## src/rtl/regfile_wb_arbiter.sv

```systemverilog
// Two-port writeback arbiter (ALU vs. load data) feeding a single register-file write port,
// with a per-register pending-write scoreboard. Define WB_STATS_EN to add conflict/writeback counters.
module regfile_wb_arbiter #(
  parameter int DATA_W = 32,
  parameter int ADDR_W = 5
) (
  input  logic                 clk,
  input  logic                 rst,
  input  logic                 alu_valid,
  input  logic [ADDR_W-1:0]    alu_addr,
  input  logic [DATA_W-1:0]    alu_data,
  output logic                 alu_ready,
  input  logic                 mem_valid,
  input  logic [ADDR_W-1:0]    mem_addr,
  input  logic [DATA_W-1:0]    mem_data,
  output logic                 mem_ready,
  input  logic                 issue_valid,
  input  logic [ADDR_W-1:0]    issue_addr,
  output logic                 rf_we,
  output logic [ADDR_W-1:0]    rf_waddr,
  output logic [DATA_W-1:0]    rf_wdata,
`ifdef WB_STATS_EN
  output logic [15:0]          conflict_cnt,
  output logic [15:0]          wb_cnt,
`endif
  output logic [2**ADDR_W-1:0] busy
);

  // Handshake: a requester transfers in a cycle where its valid and ready are both high.
  // Ready is a pure function of both valids, rst and last_mem; a requester that is
  // not granted must hold addr/data stable, nothing is buffered here.
  localparam int NREG = 2**ADDR_W;

  logic              last_mem;
  logic              conflict;
  logic              wb_fire;
  logic              wb_write;
  logic [ADDR_W-1:0] wb_addr;
  logic [DATA_W-1:0] wb_data;
  logic [NREG-1:0]   busy_next;

  assign conflict = alu_valid & mem_valid;

  always_comb begin
    alu_ready = 1'b0;
    mem_ready = 1'b0;
    if (!rst) begin
      if (conflict) begin
        alu_ready = last_mem;
        mem_ready = ~last_mem;
      end else begin
        alu_ready = alu_valid;
        mem_ready = mem_valid;
      end
    end
  end

  assign wb_fire  = alu_ready | mem_ready;
  assign wb_addr  = mem_ready ? mem_addr : alu_addr;
  assign wb_data  = mem_ready ? mem_data : alu_data;
  // Register 0 is hardwired: accepted but never written.
  assign wb_write = wb_fire && (wb_addr != '0);

  // Clear first, then set, so a same-cycle reservation of the written register survives.
  always_comb begin
    busy_next = busy;
    if (wb_write) busy_next[wb_addr] = 1'b0;
    if (issue_valid && (issue_addr != '0)) busy_next[issue_addr] = 1'b1;
    busy_next[0] = 1'b0;
  end

  always_ff @(posedge clk) begin
    if (rst) begin
      rf_we    <= 1'b0;
      rf_waddr <= '0;
      rf_wdata <= '0;
      busy     <= '0;
      last_mem <= 1'b1;
    end else begin
      rf_we <= wb_write;
      if (wb_write) begin
        rf_waddr <= wb_addr;
        rf_wdata <= wb_data;
      end
      busy <= busy_next;
      if (conflict) last_mem <= mem_ready;
    end
  end

`ifdef WB_STATS_EN
  always_ff @(posedge clk) begin
    if (rst) begin
      conflict_cnt <= '0;
      wb_cnt       <= '0;
    end else begin
      if (conflict && (conflict_cnt != 16'hFFFF)) conflict_cnt <= conflict_cnt + 16'd1;
      if (rf_we && (wb_cnt != 16'hFFFF)) wb_cnt <= wb_cnt + 16'd1;
    end
  end
`endif

endmodule

```

## config.mk

```make
export PLATFORM = ihp-sg13g2
export DESIGN_NAME = regfile_wb_arbiter
export DESIGN_NICKNAME = d
export VERILOG_FILES = /design/src/rtl/regfile_wb_arbiter.sv
export SDC_FILE = /design/constraint.sdc
export NUM_CORES = 1
export LEC_CHECK = 0
export ABC_AREA = 0
export BUFFER_PORTS_ARGS = -buffer_cell sg13g2_buf_2
export CORE_AREA = 20 20 109 178
export DETAILED_ROUTE_END_ITERATION = 16
export DIE_AREA = 0 0 129 198
export PLACE_DENSITY = 0.83
export SETUP_SLACK_MARGIN = 0.3
export SLEW_MARGIN = 0
export SYNTH_ARGS = -nofsm -noshare
export SYNTH_HDL_FRONTEND = slang
export SYNTH_SLANG_ARGS = --single-unit
```

## constraint.sdc

```tcl
create_clock -name clk -period 2.5 [get_ports clk]
set_clock_uncertainty 0.05 [all_clocks]
set_input_delay 0.5 -clock clk [delete_from_list [all_inputs] [get_ports clk]]
set_output_delay 0.5 -clock clk [all_outputs]
set_load 0.01 [all_outputs]
```

# Word level (Yosys, flattened, before mapping)

Cells that the tools add are included.

Order comparisons: 4
Mux-type cells: 12
Bitwise gates (word level): 6
Reduce and logical (&&, ||, !) cells: 6

Operators by type and width:

| kind                                                                                | count |
|---|---|
| 32-bit 2-to-1 mux                                                                   | 3 |
| 32-bit AND                                                                          | 1 |
| 32-bit inverter                                                                     | 1 |
| 32-bit bitwise OR                                                                   | 1 |
| 5-bit by 6-bit less-than comparator with 1-bit output, second input constant        | 2 |
| 1-bit demux with 5-bit select                                                       | 2 |
| 5-bit by 1-bit greater-or-equal comparator with 1-bit output, second input constant | 2 |
| 5-bit nonzero test                                                                  | 2 |
| 1-bit 2-to-1 mux                                                                    | 6 |
| 5-bit 2-to-1 mux                                                                    | 1 |
| 1-bit logical AND                                                                   | 4 |
| 1-bit AND                                                                           | 1 |
| 1-bit inverter                                                                      | 1 |
| 1-bit bitwise OR                                                                    | 1 |

Register bits: 71
Input port bits: 84
Output and inout port bits: 72
Word-level logic and storage cells: 34

# Logic depth before layout (Yosys ltp)

Gate-level depths: netlist of run 1.

Depth after elaboration: 13
Gate-level depth with buffers: 9
Mapped depth without buffers: 5

# Worst setup path after synthesis of run 1

Ideal clock, no wire load.

Path type: input -> output
From: input alu_valid
To: output mem_ready
Arrival time: 1,074 ps
Required time: 1,950 ps
Slack: 876 ps
Stages on the path: 6
Path buffers: 4
Cells stage by stage: buf_8 and2_1 buf_4 nor2_2 buf_4 buf_2

Word-level cells in the longest chain between the ends: 3

Ends and longest elaborated chain:

| item               | RTL line | text |
|---|---|---|
| start: declaration | 9        | `input logic alu_valid,` |
| 1-bit AND          | 42       | `assign conflict = alu_valid & mem_valid;` |
| 1-bit 2-to-1 mux   | 48       | `if (conflict) begin` |
| 1-bit 2-to-1 mux   | 47       | `if (!rst) begin` |
| end: declaration   | 16       | `output logic mem_ready,` |

Every way passes these cells.

# Final worst setup path of run 1

Ends and elaborated chain as after synthesis.

==> key figures, run 1 <==
Job
  • Max Cap Violations: 0

Clock tree
  • Clock latency at the later pin of the worst-skew pair: 290 ps
  • PostCTS Resize Cnt: 0
  • TritonCTS clock tree: built
  • Num CTS Buffers: 17
  • Post CTS Setup Buffer Count: 0
  • CTS max path bufs: 2
  • Hold buffer count at CTS: 0
  • CTS Sinks: 70
  • Htree depth: 4
  • Clock root cell: buf_8
  • Clock Pin Slew Worst Setup and Hold Paths: 30 ps

STA
  • Max-slew headroom: 0.749
  • Max-fanout violation count: 1
  • Number of setup violations in the final report: 0
  • Final hold vios: 0
  • Period utilisation layout: 0.834
  • RSZ-0062 raised after global routing: no
  • Worst slew pin tran: 630 ps
  • Setup ws final: 416 ps
  • Final hold slack: 253 ps
  • Fmax: roughly 480 MHz
  • Max-slew violations: 0
  • TNS Setup: 0 ps
  • Final Critical Period: about 2100 ps

Final layout
  • Share of layout cells above drive strength 1: 0.283
  • # diodes: 0
  • Fin nets: 737
  • Area grow syn2layout: 31.8%

Floorplanning
  • Tap cells: 0
  • Die Ht: 198 um
  • Initial core utilization: 0.547
  • IO Pins: 156
  • DIE WIDTH: 129 um
  • Die area: 0.0255 mm^2
  • # rows: 41
  • Core Area: about 0.014 mm^2

Power and ir drop
  • Clock Power Share: 0.408
  • Net Sw Frac: 0.174
  • Comb pwr share: 0.105
  • Power density cells: 335 mW/mm^2
  • Pint: about 2.7 mW
  • Register share of total power: 0.487
  • Peak VDD IR: between 0.004 and 0.005 V
  • Net Sw Power: 0.577 mW
  • Lkg Pwr: ~310 nW

Placed design
  • Final HPWL from detailed placement: 14800 um
  • Setup WS pre-CTS: 353 ps
  • I/O Buffers: 154
  • Routability cong.: 0.621

Logic synthesis
  • Synth cell types: 36
  • Mapped cell area: 0.00752 mm^2
  • Compound-gate portion of the synthesized area: 0.142
  • Top cells by area, synth: dfrbpq_1 (46%), mux2_1 (16%), a21o_1 (5.2%)
  • Sequential share of the synthesized area: 0.456
  • Synth area leader: dfrbpq_1
  • Synth warnings: 1
  • Largest family of logic cells by synthesized area: multiplexers
  • Synth top area share: 0.456
  • Simple-Gate Fraction of Synth Area: 0.154
  • XOR/XNOR Fraction of Synth Area: 0.00193
  • Multiplexer share of the synthesized area: 0.157
  • #FFs+latches synth: 70
  • Synth Instances: 411
  • Mapped Avg Cell Area: 18.3 um^2

Global route
  • GRT Total Usage: 0.0975
  • Global-route wire length before repair: roughly 27000 um
  • Initial antenna violation count: 0
  • Pin count of the biggest net entering global routing: 17
  • Remaining Overflow, GRT: 0
  • Vias in the first global route: 3814

Detailed routing
  • Average vias per placed instance: 5.70
  • WL/cell: 27.0 um
  • Metal4 WL post-DR: roughly 1100 um
  • Metal3 wire length: 7480 um
  • Wl on Metal2: slightly above 9000 um
  • Number of remaining DRC errors: 0
  • Antenna viol nets, final: 0
  • DRT Pass-1 Iters: 4
  • Number of DRC markers after the initial detailed-route iteration: 318
  • Via count: approximately 3800
  • Final WL: 17800 um

Status
  • Failing checks: max-fanout violations
  • Outcome: complete, but fails checks

Worst setup path
  • Critical path arrival: 1530 ps
  • Crit end category: output port
  • Req. time, crit path: 1950 ps
  • Startpoint Class: input pin
  • Crit Path Class: in -> out
  • Max FO, Critical Path: 8

Min path
  • Worst Hold Class: reg -> reg
## path summary, 6_finish.rpt
path | start | end | slack (ps) | cells after the start
worst min register to register | rf_waddr[1]$_SDFFE_PP0P_ | rf_waddr[1]$_SDFFE_PP0P_ | 250 | 2
worst max register to register | last_mem$_SDFFE_PP1P_ | rf_wdata[0]$_SDFFE_PP0P_ | 740 | 8
worst min-delay path | rf_waddr[1]$_SDFFE_PP0P_ | rf_waddr[1]$_SDFFE_PP0P_ | 250 | 2
worst max-delay path | alu_valid | mem_ready | 420 | 7
## through the flow
stage	instance area, um^2	cells	power [mW]	util
floorplan	8020	480	1.86	-
global placement	9110	634	1.97	0.662
detailed placement	9110	634	1.98	0.662
CTS	9910	661	3.34	0.720
global route	9910	661	3.42	0.720
finish	9910	661	3.32	0.720
## power groups by stage
stage / registers, mW / logic (mW) / clock network, mW
finish: 1.62 / 0.349 / 1.35
global route: 1.62 / 0.379 / 1.42
CTS: 1.62 / 0.346 / 1.37
detailed placement: 1.63 / 0.345 / 0
global placement: 1.63 / 0.335 / 0
floorplan: 1.64 / 0.218 / 0
## cell type report
cell class	instances	area [um^2]
clock inverter	10	54.4
timing repair buffer	185	1660
inverter	15	81.6
sequential	70	3430
clock buffer	17	749
fill	626	3850
multi-input combinational	293	3430
tie	71	515
## layout by cell type, fill, tap and decap left out
cell type / n
nor3_1: 1
buf_1: 27
and3_1: 2
buf_2: 156
dfrbpq_1: 70
nor2_2: 1
a221oi_1: 6
a22oi_1: 5
o21ai_1: 31
nand2_2: 1
nor2_1: 4
buf_8: 3
buf_16: 16
nand2_1: 37
and2_1: 7
or2_1: 4
nand4_1: 5
and2_2: 1
nor4_1: 2
tiehi: 70
nand2b_2: 1
a21o_1: 31
or4_1: 2
nor2b_2: 1
mux2_1: 65
nor4_2: 1
nand3_1: 11
xor2_1: 1
nand2b_1: 5
a21oi_2: 5
inv_1: 25
nor2b_1: 42
a21oi_1: 20
tielo: 1
or4_2: 1
## worst max-delay path: stages
cell    delay (ps)
buf_2           90
and2_1         150
buf_2          150
nor2_2          90
buf_1          180
buf_1          240
buf_2          140
## synth_stat cells
cell type and n:
nand2_1 37, mux2_1 65, nor3_1 1, a22oi_1 5, nand2_2 1, nand2b_1 5, nor2b_1 42, a21oi_2 5
nor2_2 1, nand4_1 5, inv_1 15, nand3_1 11, xor2_1 1, tielo 1, a21oi_1 20, buf_8 7
or4_2 1, o21ai_1 31, a21o_1 31, nor4_1 2, nand2b_2 1, and2_1 7, buf_4 5, and2_2 1
buf_16 5, or2_1 4, nor2b_2 1, nor2_1 4, tiehi 1, buf_2 3, a221oi_1 6, dfrbpq_1 70
buf_1 11, nor4_2 1, and3_1 2, or4_1 2
## logic make-up (layout without fill, tap and decap cells)
family | Yosys count | count (layout)
and+or+nand+nor | 129 | 129
AOI/OAI and AO/OA | 98 | 98
DFF | 70 | 70
muxes | 65 | 65
buffers and inverters | 46 | 227
other | 2 | 71
xor gates and xnor gates | 1 | 1
## registers in the layout, summed over array words and instances, names as in the netlist
register  count
rf_wdata     32
busy         31
rf_waddr      5
last_mem      1
rf_we         1
## metal layers
| layer | vias to the layer above | share of wire | global-route usage |
|---|---|---|---|
| Metal1 | 1910 | - | - |
| Metal2 | 1686 | 0.52 | 0.258 |
| Metal3 | 170 | 0.42 | 0.142 |
| Metal4 | 2 | 0.061 | 0.00215 |
| Metal5 | - | 0.000056 | 0 |
(Power assumes the default switching activity.)
==> run 2: changes to the inputs <==
ABC_AREA = 1   (was 0)
CORE_AREA = 20 20 108 177   (was 20 20 109 178)
DIE_AREA = 0 0 128 197   (was 0 0 129 198)
PLACE_DENSITY = 0.77   (was 0.83)
clock period = 2.1 ns   (was 2.5 ns; I/O delays follow)
==> key figures, run 2 <==
Logic synthesis
  • Synth Instances: 437
  • Mapped Avg Cell Area: 15.1 um^2
  • Synth area leader: dfrbpq_1
  • Synth warnings: 1
  • Synth cell types: 22
  • Sequential share of the synthesized area: 0.519
  • Top cells by area, synth: dfrbpq_1 (52%), a21oi_1 (14%), nand2_1 (8.6%)
  • #FFs+latches synth: 70
  • Most common cell in the netlist: a21oi_1
  • Mapped cell area: around 0.0066 mm^2
  • Top_reg_cell synth: dfrbpq_1
  • Commonest cells in the netlist: a21oi_1 (101), nand2_1 (78), dfrbpq_1 (70)
  • Synth top area share: 0.519

Detailed routing
  • WL/cell: 24.2 um
  • Number of remaining DRC errors: 0
  • Antenna viol nets, final: 0
  • Via count: 3742
  • Final WL: 17200 um
  • Average vias per placed instance: 5.27
  • DRT Pass-1 Iters: 4
  • Number of DRC markers after the initial detailed-route iteration: 324

Clock tree
  • Htree depth: 4
  • Clock root cell: buf_8
  • Num CTS Buffers: 17
  • CTS Sinks: 70
  • CTS max path bufs: 2
  • TritonCTS clock tree: built
  • Clock latency at the later pin of the worst-skew pair: 290 ps
  • Clock Pin Slew Worst Setup and Hold Paths: 30 ps

Power and ir drop
  • Lkg Pwr: 293 nW
  • Power density cells: 418 mW/mm^2
  • Peak VDD IR: 0.0195 V
  • PnR Total Power: 3.92 mW

Worst setup path
  • Crit Path Class: in -> reg
  • Crit end category: register
  • Critical R2R Capture: rf_wdata[20]$_SDFFE_PP0P_
  • R2R cell count: 14
  • Startpoint Class: input pin
  • Max FO, Critical Path: 8
  • R2R setup slack: 460 ps
  • Req. time, crit path: about 2200 ps
  • Reg-to-Reg Start: last_mem$_SDFFE_PP1P_
  • CP startpoint: mem_valid
  • Critical path arrival: 1790 ps

STA
  • Final Critical Period: 1680 ps
  • Max-fanout violation count: 1
  • Final hold vios: 0
  • Worst slew pin tran: 442 ps
  • Period utilisation layout: 0.802
  • Number of setup violations in the final report: 0
  • Final hold slack: roughly 230 ps
  • Setup ws final: just over 400 ps
  • Max-slew violations: 0
  • Max-slew headroom: 0.824
  • RSZ-0062 raised after global routing: no
  • TNS Setup: 0 ps
  • Fmax: 594 MHz

Global route
  • Global-route wire length before repair: 25400 um
  • Pin count of the biggest net entering global routing: 17
  • GRT Total Usage: 0.0938
  • Initial antenna violation count: 0
  • Vias in the first global route: 3657
  • Remaining Overflow, GRT: 0

Floorplanning
  • Core Area: 0.0133 mm^2
  • Die area: 0.0252 mm^2
  • IO Pins: 156
  • Tap cells: 0
  • DIE WIDTH: roughly 130 um
  • Initial core utilization: 0.498
  • # rows: 40
  • Die Ht: 197 um

Placed design
  • I/O Buffers: 154
  • Routability cong.: 0.545
  • Placed Area: between 0.008 and 0.009 mm^2
  • Final HPWL from detailed placement: 14300 um
  • Setup WS pre-CTS: -31.7 ps

Final layout
  • Fin nets: 786
  • Fill cell count: 711
  • Share of layout cells above drive strength 1: 0.263
  • Commonest non-fill, non-tap cell in the layout: buf_2
  • Largest Register: rf_wdata
  • Max FFs per register: 32
  • # diodes: 0
  • Biggest regs: rf_wdata x32, busy x31, rf_waddr x5
  • Design area: 0.00936 mm^2
  • Most frequent cells in the layout: buf_2 (160), a21oi_1 (101), nand2_1 (78)
  • Area grow syn2layout: 41.6%

Job
  • Max Cap Violations: 0

Status
  • Outcome: complete, but fails checks
  • Failing checks: max-fanout violations

Min path
  • Hold_sp: rf_waddr[2]$_SDFFE_PP0P_
  • Hold path depth: 2
  • Worst Hold Class: reg -> reg
  • Endpoint, Worst Hold: rf_waddr[2]$_SDFFE_PP0P_
[run 2: changes by cell type in the layout (fill, tap and decap cells not counted), moves of 10 or more]
cell     previous run  this run
inv_1              25        41
buf_1              27        39
a21oi_1            20       101
o21ai_1            31        49
a21o_1             31         0
nand2_1            37        78
nor2_1              4        14
mux2_1             65         0
[run 2: critical path, stage by stage]
cell and delay [ps]:
buf_2 60, inv_1 40, nor2_2 120, nand2_2 90, buf_1 120, nand2b_1 50
nor2b_2 150, nor2_1 80, nand2_2 60, nand2_2 100, inv_4 60, buf_2 120
buf_2 140, o21ai_1 90, a21oi_1 90
[run 2: layout make-up]
cell class | count | area, um^2 | share of cell area
flip-flops and latches | 70 | 3430 | 0.366
clock inverters | 10 | 54.4 | 0.00581
clock buffers | 17 | 749 | 0.0800
inverters | 32 | 180 | 0.0192
multi-input cells | 311 | 2700 | 0.288
repair buffers | 199 | 1730 | 0.185
tie cells | 71 | 515 | 0.0550
[run 2: what timing repair did]
action | 4_1_cts | 5_1_grt
pin swaps | 0 | 2
setup buffers | 0 | 8
hold buffers | 0 | 0
setup endpoints to repair | 1 | 22
resized for setup | 1 | 5
[run 2: logic make-up after synthesis]
family,share of synthesized area
and+or+nand+nor,0.201
buffers and inverters,0.0711
AOI/OAI and AO/OA,0.207
other,0.00219
DFF,0.519
[run 2: how the worst max path moves through the flow]
| stage | endpoint | slack [ps] |
|---|---|---|
| 2_1_floorplan | rf_wdata[0]$_SDFFE_PP0P_ | 490 |
| 3_3_place_gp | rf_wdata[20]$_SDFFE_PP0P_ | 130 |
| 3_5_place_dp | rf_wdata[20]$_SDFFE_PP0P_ | -30 |
| 4_1_cts | rf_wdata[29]$_SDFFE_PP0P_ | 320 |
| 5_1_grt | rf_wdata[20]$_SDFFE_PP0P_ | 300 |
| 6_report | rf_wdata[20]$_SDFFE_PP0P_ | 420 |
[run 2: where the power goes]
group          internal, mW  switching, mW
Sequential             1.90         0.0271
Combinational         0.155          0.215
Clock                  1.15          0.463
[run 2: per-stage QoR]
step           instances   util
4_1_cts              702  0.700
5_1_grt              710  0.705
2_1_floorplan        506      -
3_3_place_gp         675  0.639
3_5_place_dp         675  0.639
6_report             710  0.705
[run 2: layer usage]
layer / routed length, um / GRT usage / up-vias
Metal1: - / - / 1987
Metal2: 9460 / 0.252 / 1639
Metal3: 6960 / 0.132 / 114
Metal5: 19 / 0 / -
Metal4: 721 / 0.00327 / 2
==> run 3: changes to the inputs <==
CORE_AREA = 20 20 112 183   (was 20 20 108 177)
DIE_AREA = 0 0 132 203   (was 0 0 128 197)
PLACE_DENSITY = 0.75   (was 0.77)
clock period = 1.5 ns   (was 2.1 ns; I/O delays follow)
==> key figures, run 3 (same netlist as run 2, synthesis figures left out) <==
Worst setup path
  • R2R cell count: 13
  • Crit end category: register
  • Critical R2R Capture: rf_wdata[15]$_SDFFE_PP0P_
  • Startpoint Class: register
  • R2R setup slack: about 130 ps
  • Max FO, Critical Path: 6
  • Req. time, crit path: 1610 ps
  • Crit Path Class: reg -> reg
  • Reg-to-Reg Start: last_mem$_SDFFE_PP1P_
  • Critical path arrival: 1480 ps

Min path
  • Endpoint, Worst Hold: rf_wdata[22]$_SDFFE_PP0P_
  • Hold path depth: 3
  • Hold_sp: alu_data[22]
  • Worst Hold Class: in -> reg

Placed design
  • Setup WS pre-CTS: -236 ps
  • Final HPWL from detailed placement: ~15000 um
  • Routability cong.: between 0.6 and 0.7
  • I/O Buffers: 154

Floorplanning
  • # rows: 42
  • Initial core utilization: 0.454
  • IO Pins: roughly 160
  • Tap cells: 0
  • Die Ht: 203 um
  • Die area: approximately 0.027 mm^2
  • Core Area: about 0.015 mm^2
  • DIE WIDTH: 132 um

Clock tree
  • Num CTS Buffers: 17
  • CTS Sinks: 70
  • TritonCTS clock tree: built
  • Clock Pin Slew Worst Setup and Hold Paths: 30 ps
  • Clock root cell: buf_8
  • Htree depth: 4
  • Clock latency at the later pin of the worst-skew pair: 290 ps
  • CTS max path bufs: 2
  • Hold buffer count at CTS: 0

Final layout
  • Fill cell count: about 680
  • # diodes: 0
  • Largest Register: rf_wdata
  • Commonest non-fill, non-tap cell in the layout: buf_2
  • Most frequent cells in the layout: buf_2 (172), a21oi_1 (83), tiehi (70)
  • Biggest regs: rf_wdata x32, busy x31, rf_waddr x5
  • FF/Latch Area: 0.00343 mm^2
  • Area of the multi-input gates: 0.00298 mm^2
  • Fin nets: about 840
  • Share of layout cells above drive strength 1: 0.389
  • Area grow syn2layout: 57.6%
  • Max FFs per register: 32

Global route
  • Vias in the first global route: around 4000
  • Initial antenna violation count: 0
  • GRT Total Usage: 0.0959
  • Global-route wire length before repair: roughly 28000 um
  • Pin count of the biggest net entering global routing: 17
  • Remaining Overflow, GRT: 0

STA
  • Max-fanout violation count: 1
  • Fmax: about 730 MHz
  • Final Critical Period: about 1400 ps
  • Worst slew pin tran: 367 ps
  • RSZ-0062 raised after global routing: yes
  • Setup ws final: 127 ps
  • TNS Setup: 0 ps
  • Final hold vios: 0
  • Max-slew violations: 0
  • Period utilisation layout: 0.916
  • Max-slew headroom: 0.853
  • Final hold slack: approximately 170 ps
  • Number of setup violations in the final report: 0

Detailed routing
  • DRT Pass-1 Iters: 4
  • Antenna viol nets, final: 0
  • Metal4 WL post-DR: 1030 um
  • Via count: 4091
  • Average vias per placed instance: 5.36
  • Max layer used: Metal4
  • Number of remaining DRC errors: 0
  • Wl on Metal2: 10300 um
  • WL/cell: 24.7 um
  • Number of DRC markers after the initial detailed-route iteration: 242
  • Final WL: 18900 um
  • Metal3 wire length: 7510 um

Power and ir drop
  • Peak VDD IR: 0.00707 V
  • PnR Total Power: 5.66 mW
  • Power density cells: 543 mW/mm^2
  • Lkg Pwr: ~340 nW

Status
  • Failing checks: max-fanout violations
  • Outcome: complete, but fails checks

Job
  • Max Cap Violations: 0
[run 3: cell count changes in the layout (fill, tap and decap cells not counted), sizes merged]
cell	previous run	this run
buf	216	269
[run 3: metal layers]
metal,up-vias,global-route usage
Metal5,-,0
Metal3,163,0.131
Metal4,0,0.00835
Metal1,2112,-
Metal2,1816,0.261
[run 3: through the flow]
stage	cell area, um^2	util	std cells
after floorplan	7210	-	506
after global placement	8970	0.617	717
after detailed placement	8990	0.618	719
after CTS	10300	0.705	762
after global routing	10400	0.716	763
final	10400	0.716	763
[run 3: worst max-delay path: stages, from the launching register on]
cell and delay [ps]:
dfrbpq_2 190, nand2_2 80, nand2_2 70, buf_8 80, nand2b_1 80, nand2_2 50
nor2b_2 120, nand2_2 60, nand2_2 50, inv_4 50, buf_8 80, buf_8 70
o21ai_1 120, a21oi_1 80
[run 3: power breakdown]
group | internal, mW | total, mW | switching (mW)
clock | 1.61 | 2.27 | 0.656
combinational | 0.328 | 0.687 | 0.359
sequential | 2.66 | 2.70 | 0.0411
total | 4.60 | 5.66 | 1.06
[run 3: area by class of cell]
class / instances / area share
clock buffers: 17 / 0.0719
clock inverters: 10 / 0.00522
inverters: 32 / 0.0195
multi-input cells: 311 / 0.286
flip-flops and latches: 70 / 0.329
tie cells: 71 / 0.0494
repair buffers: 252 / 0.239
[run 3: how the worst max path moves through the flow]
stage,slack [ps],start,cells past startpoint,end
6_report,130,last_mem$_SDFFE_PP1P_,13,rf_wdata[15]$_SDFFE_PP0P_
2_1_floorplan,50,rst,12,rf_wdata[19]$_SDFFE_PP0P_
3_5_place_dp,-240,mem_valid,15,rf_wdata[14]$_SDFFE_PP0P_
3_3_place_gp,-50,mem_valid,11,rf_wdata[31]$_SDFFE_PP0P_
5_1_grt,40,last_mem$_SDFFE_PP1P_,14,rf_wdata[15]$_SDFFE_PP0P_
4_1_cts,160,last_mem$_SDFFE_PP1P_,13,rf_wdata[6]$_SDFFE_PP0P_
[run 3: repair_timing]
action | 4_1_cts | 5_1_grt
endpoints found under the setup margin | 71 | 71
gates cloned | 0 | 0
resized for setup | 72 | 32
setup buffers | 16 | 1
pin swaps | 21 | 22
